<file path="config.mk">
export PLATFORM = asap7
export DESIGN_NAME = aim_program_loader_flat
export DESIGN_NICKNAME = d
export VERILOG_FILES = /design/src/rtl/aim_loader_pkg.sv /design/src/rtl/aim_program_loader_if.sv /design/src/rtl/aim_checksum8.sv /design/src/rtl/aim_program_loader.sv /design/src/flat_wrapper.sv
export SDC_FILE = /design/constraint.sdc
export NUM_CORES = 1
export LEC_CHECK = 0
export ABC_AREA = 0
export BUFFER_PORTS_ARGS = -buffer_cell BUFx2_ASAP7_75t_R
export CAP_MARGIN = 20
export CELL_PAD_IN_SITES_DETAIL_PLACEMENT = 1
export CELL_PAD_IN_SITES_GLOBAL_PLACEMENT = 2
export CORE_ASPECT_RATIO = 0.6
export CORE_UTILIZATION = 43
export CORNER = BC
export DETAILED_ROUTE_END_ITERATION = 10
export PLACE_DENSITY_LB_ADDON = 0.1
export SLEW_MARGIN = 15
export SYNTH_ARGS = -nofsm -noshare
export SYNTH_HDL_FRONTEND = slang
export SYNTH_HIERARCHICAL = 1
export SYNTH_MINIMUM_KEEP_SIZE = 0
export SYNTH_SLANG_ARGS = --single-unit
</file>
<file path="constraint.sdc">
# times in ps, capacitances in fF
create_clock -name Clk -period 337 [get_ports Clk]
set_input_delay 33.7 -clock Clk [delete_from_list [all_inputs] [get_ports Clk]]
set_output_delay 33.7 -clock Clk [all_outputs]
set_load 1 [all_outputs]
</file>
<file path="src/rtl/aim_loader_pkg.sv">
// Shared constants, state encoding and length check for the AIM program loader.
// Imported by the interface, the checksum register and the loader top.
package aim_loader_pkg;

    localparam int DEPTH  = 512;
    localparam int ADDR_W = 9;
    localparam int DATA_W = 8;
    localparam int LEN_W  = 10;

    typedef enum logic [2:0] {
        ST_IDLE,
        ST_CLEAR,
        ST_LOAD,
        ST_VERIFY,
        ST_DRAIN,
        ST_DONE,
        ST_ERROR
    } loaderState_e;

    // A load must cover at least one byte and may not run past the last address.
    function automatic logic lengthLegal(input logic [LEN_W-1:0] len);
        return (len != '0) && (len <= LEN_W'(DEPTH));
    endfunction

endpackage

</file>
<file path="src/rtl/aim_program_loader_if.sv">
// Host stream, memory bus and status signals of the AIM program loader.
// The loader takes the master modport; the host/memory side takes the slave modport.
interface aim_program_loader_if;
    import aim_loader_pkg::*;

    logic              Start;
    logic [LEN_W-1:0]  Length;
    logic [DATA_W-1:0] InByte;
    logic              InValid;
    logic              InReady;
    logic [ADDR_W-1:0] Addr;
    logic [DATA_W-1:0] WriteData;
    logic              WAIM;
    logic              RAIM;
    logic              InitAIM;
    logic [DATA_W-1:0] ReadData;
    logic              Busy;
    logic              Done;
    logic              Error;
    logic [DATA_W-1:0] Checksum;

    modport master (
        input  Start, Length, InByte, InValid, ReadData,
        output InReady, Addr, WriteData, WAIM, RAIM, InitAIM,
               Busy, Done, Error, Checksum
    );

    modport slave (
        output Start, Length, InByte, InValid, ReadData,
        input  InReady, Addr, WriteData, WAIM, RAIM, InitAIM,
               Busy, Done, Error, Checksum
    );

endinterface

</file>
<file path="src/rtl/aim_checksum8.sv">
// 8-bit clear/accumulate register; the sum wraps modulo 256.
// Clear has priority over accumulate so a restart never folds in a stale byte.
module aim_checksum8
    import aim_loader_pkg::*;
(
    input  logic              Clk,
    input  logic              Rst,
    input  logic              clear_i,
    input  logic              accEn_i,
    input  logic [DATA_W-1:0] data_i,
    output logic [DATA_W-1:0] sum_o
);

    logic [DATA_W-1:0] sum_q;
    logic [DATA_W-1:0] sum_d;

    always_comb begin
        sum_d = sum_q;
        if (clear_i) begin
            sum_d = '0;
        end else if (accEn_i) begin
            sum_d = sum_q + data_i;
        end
    end

    always_ff @(posedge Clk or posedge Rst) begin
        if (Rst) begin
            sum_q <= '0;
        end else begin
            sum_q <= sum_d;
        end
    end

    assign sum_o = sum_q;

endmodule

</file>
<file path="src/rtl/aim_program_loader.sv">
// Clears the instruction memory, streams a byte image into it from address 0,
// then reads it back and checks the modulo-256 sum against the loaded bytes.
module aim_program_loader
    import aim_loader_pkg::*;
(
    input  logic Clk,
    input  logic Rst,
    aim_program_loader_if.master bus
);

    loaderState_e      state_q;
    logic [LEN_W-1:0]  len_q;
    logic [LEN_W-1:0]  wcnt_q;
    logic [LEN_W-1:0]  rcnt_q;
    logic              drain_q;
    logic              sampleEn_q;
    logic              inReady_q;
    logic [ADDR_W-1:0] addr_q;
    logic [DATA_W-1:0] wdata_q;
    logic              waim_q;
    logic              raim_q;
    logic              init_q;
    logic              busy_q;
    logic              done_q;
    logic              error_q;

    logic              startSeen;
    logic              startLegal;
    logic              accept;
    logic [DATA_W-1:0] loadSum;
    logic [DATA_W-1:0] verifySum;

    assign startSeen  = bus.Start && ((state_q == ST_IDLE) || (state_q == ST_DONE) ||
                                      (state_q == ST_ERROR));
    assign startLegal = startSeen && lengthLegal(bus.Length);
    assign accept     = (state_q == ST_LOAD) && inReady_q && bus.InValid;

    aim_checksum8 loadSumReg (
        .Clk     (Clk),
        .Rst     (Rst),
        .clear_i (startLegal),
        .accEn_i (accept),
        .data_i  (bus.InByte),
        .sum_o   (loadSum)
    );

    // ReadData for a read issued at edge k is valid between k+1 and k+2, so the
    // verify sum samples it one cycle behind the RAIM pulse.
    aim_checksum8 verifySumReg (
        .Clk     (Clk),
        .Rst     (Rst),
        .clear_i (startLegal),
        .accEn_i (sampleEn_q),
        .data_i  (bus.ReadData),
        .sum_o   (verifySum)
    );

    always_ff @(posedge Clk or posedge Rst) begin
        if (Rst) begin
            state_q    <= ST_IDLE;
            len_q      <= '0;
            wcnt_q     <= '0;
            rcnt_q     <= '0;
            drain_q    <= 1'b0;
            sampleEn_q <= 1'b0;
            inReady_q  <= 1'b0;
            addr_q     <= '0;
            wdata_q    <= '0;
            waim_q     <= 1'b0;
            raim_q     <= 1'b0;
            init_q     <= 1'b0;
            busy_q     <= 1'b0;
            done_q     <= 1'b0;
            error_q    <= 1'b0;
        end else begin
            waim_q     <= 1'b0;
            raim_q     <= 1'b0;
            init_q     <= 1'b0;
            sampleEn_q <= raim_q;

            case (state_q)
                ST_IDLE, ST_DONE, ST_ERROR: begin
                    if (startLegal) begin
                        len_q   <= bus.Length;
                        wcnt_q  <= '0;
                        rcnt_q  <= '0;
                        drain_q <= 1'b0;
                        done_q  <= 1'b0;
                        error_q <= 1'b0;
                        busy_q  <= 1'b1;
                        init_q  <= 1'b1;
                        state_q <= ST_CLEAR;
                    end else if (startSeen) begin
                        done_q  <= 1'b0;
                        error_q <= 1'b1;
                        state_q <= ST_ERROR;
                    end
                end

                ST_CLEAR: begin
                    inReady_q <= 1'b1;
                    state_q   <= ST_LOAD;
                end

                // Addr and WriteData hold their last values while the stream stalls.
                ST_LOAD: begin
                    if (accept) begin
                        waim_q  <= 1'b1;
                        addr_q  <= wcnt_q[ADDR_W-1:0];
                        wdata_q <= bus.InByte;
                        wcnt_q  <= wcnt_q + 10'd1;
                        if (wcnt_q == (len_q - 10'd1)) begin
                            inReady_q <= 1'b0;
                            state_q   <= ST_VERIFY;
                        end
                    end
                end

                ST_VERIFY: begin
                    if (rcnt_q < len_q) begin
                        raim_q <= 1'b1;
                        addr_q <= rcnt_q[ADDR_W-1:0];
                        rcnt_q <= rcnt_q + 10'd1;
                    end else begin
                        drain_q <= 1'b0;
                        state_q <= ST_DRAIN;
                    end
                end

                // Two cycles let the final read reach the verify sum before comparing.
                ST_DRAIN: begin
                    if (!drain_q) begin
                        drain_q <= 1'b1;
                    end else begin
                        busy_q <= 1'b0;
                        done_q <= 1'b1;
                        if (verifySum != loadSum) begin
                            error_q <= 1'b1;
                            state_q <= ST_ERROR;
                        end else begin
                            state_q <= ST_DONE;
                        end
                    end
                end

                default: begin
                    state_q <= ST_IDLE;
                end
            endcase
        end
    end

    assign bus.InReady   = inReady_q;
    assign bus.Addr      = addr_q;
    assign bus.WriteData = wdata_q;
    assign bus.WAIM      = waim_q;
    assign bus.RAIM      = raim_q;
    assign bus.InitAIM   = init_q;
    assign bus.Busy      = busy_q;
    assign bus.Done      = done_q;
    assign bus.Error     = error_q;
    assign bus.Checksum  = loadSum;

endmodule

</file>
<file path="src/flat_wrapper.sv">
// flat-port wrapper written by rule: the top's interface ports become plain ports
module aim_program_loader_flat import aim_loader_pkg::*;
  (Clk, Rst, bus_Start, bus_Length, bus_InByte, bus_InValid, bus_ReadData, bus_InReady, bus_Addr, bus_WriteData, bus_WAIM, bus_RAIM, bus_InitAIM, bus_Busy, bus_Done, bus_Error, bus_Checksum);
  aim_program_loader_if bus_i ();
  input  logic Clk;
  input  logic Rst;
  input wire logic [$bits(bus_i.Start)-1:0] bus_Start;
  input wire logic [$bits(bus_i.Length)-1:0] bus_Length;
  input wire logic [$bits(bus_i.InByte)-1:0] bus_InByte;
  input wire logic [$bits(bus_i.InValid)-1:0] bus_InValid;
  input wire logic [$bits(bus_i.ReadData)-1:0] bus_ReadData;
  output wire logic [$bits(bus_i.InReady)-1:0] bus_InReady;
  output wire logic [$bits(bus_i.Addr)-1:0] bus_Addr;
  output wire logic [$bits(bus_i.WriteData)-1:0] bus_WriteData;
  output wire logic [$bits(bus_i.WAIM)-1:0] bus_WAIM;
  output wire logic [$bits(bus_i.RAIM)-1:0] bus_RAIM;
  output wire logic [$bits(bus_i.InitAIM)-1:0] bus_InitAIM;
  output wire logic [$bits(bus_i.Busy)-1:0] bus_Busy;
  output wire logic [$bits(bus_i.Done)-1:0] bus_Done;
  output wire logic [$bits(bus_i.Error)-1:0] bus_Error;
  output wire logic [$bits(bus_i.Checksum)-1:0] bus_Checksum;
  assign bus_i.Start = bus_Start;
  assign bus_i.Length = bus_Length;
  assign bus_i.InByte = bus_InByte;
  assign bus_i.InValid = bus_InValid;
  assign bus_i.ReadData = bus_ReadData;
  assign bus_InReady = bus_i.InReady;
  assign bus_Addr = bus_i.Addr;
  assign bus_WriteData = bus_i.WriteData;
  assign bus_WAIM = bus_i.WAIM;
  assign bus_RAIM = bus_i.RAIM;
  assign bus_InitAIM = bus_i.InitAIM;
  assign bus_Busy = bus_i.Busy;
  assign bus_Done = bus_i.Done;
  assign bus_Error = bus_i.Error;
  assign bus_Checksum = bus_i.Checksum;
  aim_program_loader u_core (.Clk(Clk), .Rst(Rst), .bus(bus_i));
endmodule
</file>
==> run metrics <==
first-pass GRT wire length 2730 um; pwr dens about 24,000 mW/mm2; Max Freq roughly 3.4 GHz; share of synthesized flip-flops with an asynchronous set or reset 1.00; TritonCTS clock tree done; reg2reg path depth 9; worst path bufs/invs 3; Max stage delay on crit path about 72 ps; Slew headroom 0.634; Yosys top cell area share 0.377; critical path's slowest cell DFFASRHQNx1; crit-path max FO 18; most area-hungry cell type in the Yosys netlist DFFASRHQNx1; ANT cells 0; FF-to-FF Start u_core/state_q[2]; Post-CTS Setup Repair Bufs 0; area of the core around 170 um2; Crit path depth 9; Post-Syn Instances ~550; starting density of the core 0.442; count leader, synth DFFASRHQNx1; Max VDD drop ~4.6 mV; root buf cell BUFx4; Clock Path Buffers 2; fraction of layout cells with a size suffix above 1 0.396; die height ~12 um; synthesized area per cell 0.137 um2; drt pass-1 iters 3; num ports 62; flops & latches, synth 75; Max Cap Viol 0; RePlAce Congestion between 0.5 and 0.6; routed wl M3 679 um; Die Wd between 15 and 20 um; crit path to u_core/verifySumReg/sum_o[6]; Skew-Pair Late Insertion Delay around 50 ps; setup violators final 0; final WL ~1700 um; max-slew violations 0; reg2reg end u_core/verifySumReg/sum_o[6]; WS Path Type reg2reg; status completed; HPWL Detailed ~1300 um; Hold Path Class in2async; Top Family by Delay on Critical Path buffers and inverters; H-tree depth 3; Starting DRT DRC Count 110; ys flop type DFFASRHQNx1; Final Cycle Share 0.861; Worst-Margin Slew ~120 ps; Ys Warns 35; Crit. Startpoint u_core/state_q[2]; Clock Skew 3.98 ps; sum of negative setup slack 0 ps; leak pwr 46.1 nW; RSZ-0062 raised after global routing no; GRT overflow 0; ANT nets after route 0; gr usage total 0.0926; top post-synthesis cells by area DFFASRHQNx1 (38%), XNOR2x2 (6.0%), OA21x2 (4.6%); die area ~230 um2; Resized Gates After CTS 0; average wire per standard cell 2.25 um; top post-synthesis cells by count DFFASRHQNx1 (75), INVx1 (72), OA21x2 (34); CTS Buf Count 9; CP cell instances XNOR2x1 -> AND2x2 -> OA21x2 -> OAI21x1 -> INVx2 -> BUFx3 -> INVx1 -> AND4x1 -> OR2x2; vias per cell about 7.2; Worst Path Required around 370 ps; Critical Path AT ~330 ps; row count 37; vias in the first global route around 5,100; DR WL M4 148 um; via count roughly 5,500; largest net degree at the start of global routing 44; DRC violations left 0; WL M2 approximately 860 um; sequential-to-total area share from yosys stat 0.377; IO Port Bufs approximately 60; crit path launch type register; Syn Std Cell Area about 75 um2; # nets final around 720; Distinct cells, synth 44; Final Core Density 0.509; Worst setup EP type register; Worst-path clk slew between 20 and 25 ps; Tmin final between 200 and 300 ps; Area Growth Syn to Fin 15.1%; clock sink count between 70 and 80; Fin. Hold Viols 0; r2r setup slk about 47 ps
-- logic make-up after synthesis --
group	synth area share
other	0.00174
AOI/OAI and AO/OA	0.218
buffers and inverters	0.0803
adders and majority gates	0.0141
DFF	0.377
and+or+nand+nor	0.205
xor gates and xnor gates	0.104
-- registers in the layout (all words and copies together), names as in the netlist --
| signal | cells |
|---|---|
| u_core/loadSumReg/sum_o | 8 |
| u_core/bus.InReady | 1 |
| u_core/bus.WAIM | 1 |
| u_core/bus.Busy | 1 |
| u_core/wcnt_q | 10 |
| u_core/state_q | 3 |
| u_core/bus.RAIM | 1 |
| u_core/verifySumReg/sum_o | 8 |
| u_core/bus.Done | 1 |
| u_core/sampleEn_q | 1 |
| u_core/bus.Error | 1 |
| u_core/rcnt_q | 10 |
| u_core/bus.Addr | 9 |
| u_core/bus.WriteData | 8 |
| u_core/len_q | 10 |
| u_core/bus.InitAIM | 1 |
| u_core/drain_q | 1 |
-- layout make-up --
type	count	area (um2)
inverter	83	3.97
tie	75	3.28
clock buffer	9	0.919
multi-input combinational	364	40.8
clock inverter	7	1.34
timing repair buffer	79	5.92
fill	1186	83.7
sequential	75	28.4
tap	74	2.16
-- routing by layer --
| layer | GRT usage | part of all wire |
|---|---|---|
| M7 | 0 | 0 |
| M6 | 0 | 0 |
| M5 | 0.0152 | 0.019 |
| M4 | 0.0295 | 0.086 |
| M3 | 0.153 | 0.39 |
| M2 | 0.260 | 0.50 |
-- stage by stage --
stage / cell area, um2 / setup WS, ps / power [mW] / hold slack (ps) / cells
after floorplan: 78.5 / 96.1 / 1.66 / 31.0 / 621
after global placement: 83.7 / 61.2 / 1.82 / 33.2 / 739
after detailed placement: 83.7 / 55.3 / 1.83 / 33.6 / 739
after CTS: 86.8 / 49.8 / 2.06 / 5.23 / 766
after global routing: 86.8 / 37.1 / 2.14 / 3.98 / 766
final: 86.8 / 47.0 / 2.06 / 7.57 / 766
-- cells in the final DEF (no fill, tap or decap), types with 3 or more instances in the layout --
| master | instances |
|---|---|
| BUFx2 | 72 |
| OR3x1 | 24 |
| NAND2x1 | 26 |
| INVx1 | 72 |
| OA211x2 | 12 |
| AND2x2 | 25 |
| OAI22x1 | 4 |
| NOR2x1 | 11 |
| AND3x1 | 28 |
| MAJx2 | 5 |
| BUFx3 | 6 |
| TIEHIx1 | 75 |
| XOR2x2 | 20 |
| OAI21x1 | 19 |
| OA21x2 | 34 |
| INVx2 | 5 |
| AO21x1 | 23 |
| DFFASRHQNx1 | 75 |
| BUFx4 | 9 |
| AO21x2 | 3 |
| OR4x1 | 9 |
| XNOR2x2 | 28 |
| AO32x1 | 3 |
| INVx4 | 8 |
| AOI211x1 | 12 |
| AOI21x1 | 10 |
| AO22x1 | 7 |
| AND4x1 | 10 |
| OR2x2 | 28 |
-- worst reg2reg max path, delay by kind of cell, from the launching register on --
kind | cells | stage delay (ps)
xor gates and xnor gates | 1 | 25
DFF | 1 | 72
and+or+nand+nor | 3 | 58
buffers and inverters | 3 | 81
AOI/OAI and AO/OA | 2 | 40
-- worst min path at each step --
stage | cells after the start | slack, ps | start | to
detailed placement | 1 | 34 | u_core/bus.RAIM | u_core/sampleEn_q
global route | 3 | 4 | bus_Start | u_core/bus.Done
finish | 3 | 8 | Rst | u_core/loadSumReg/sum_o[0]
CTS | 3 | 5 | bus_Start | u_core/bus.Done
floorplan | 1 | 31 | Rst | u_core/loadSumReg/sum_o[0]
global placement | 1 | 33 | u_core/bus.RAIM | u_core/sampleEn_q
-- power breakdown --
group / switching, mW / internal [mW] / leakage [nW]
Clock: 0.147 / 0.0812 / 1.25
Sequential: 0.176 / 0.487 / 8.33
Combinational: 0.517 / 0.648 / 36.5
Total: 0.839 / 1.22 / 46.1
-- what timing repair did --
action | CTS | global route
hold endpoints to repair | 26 | 0
hold buffers | 11 | 0
endpoints found under the setup margin | 0 | 0
Power figures use the tool's default switching activity.
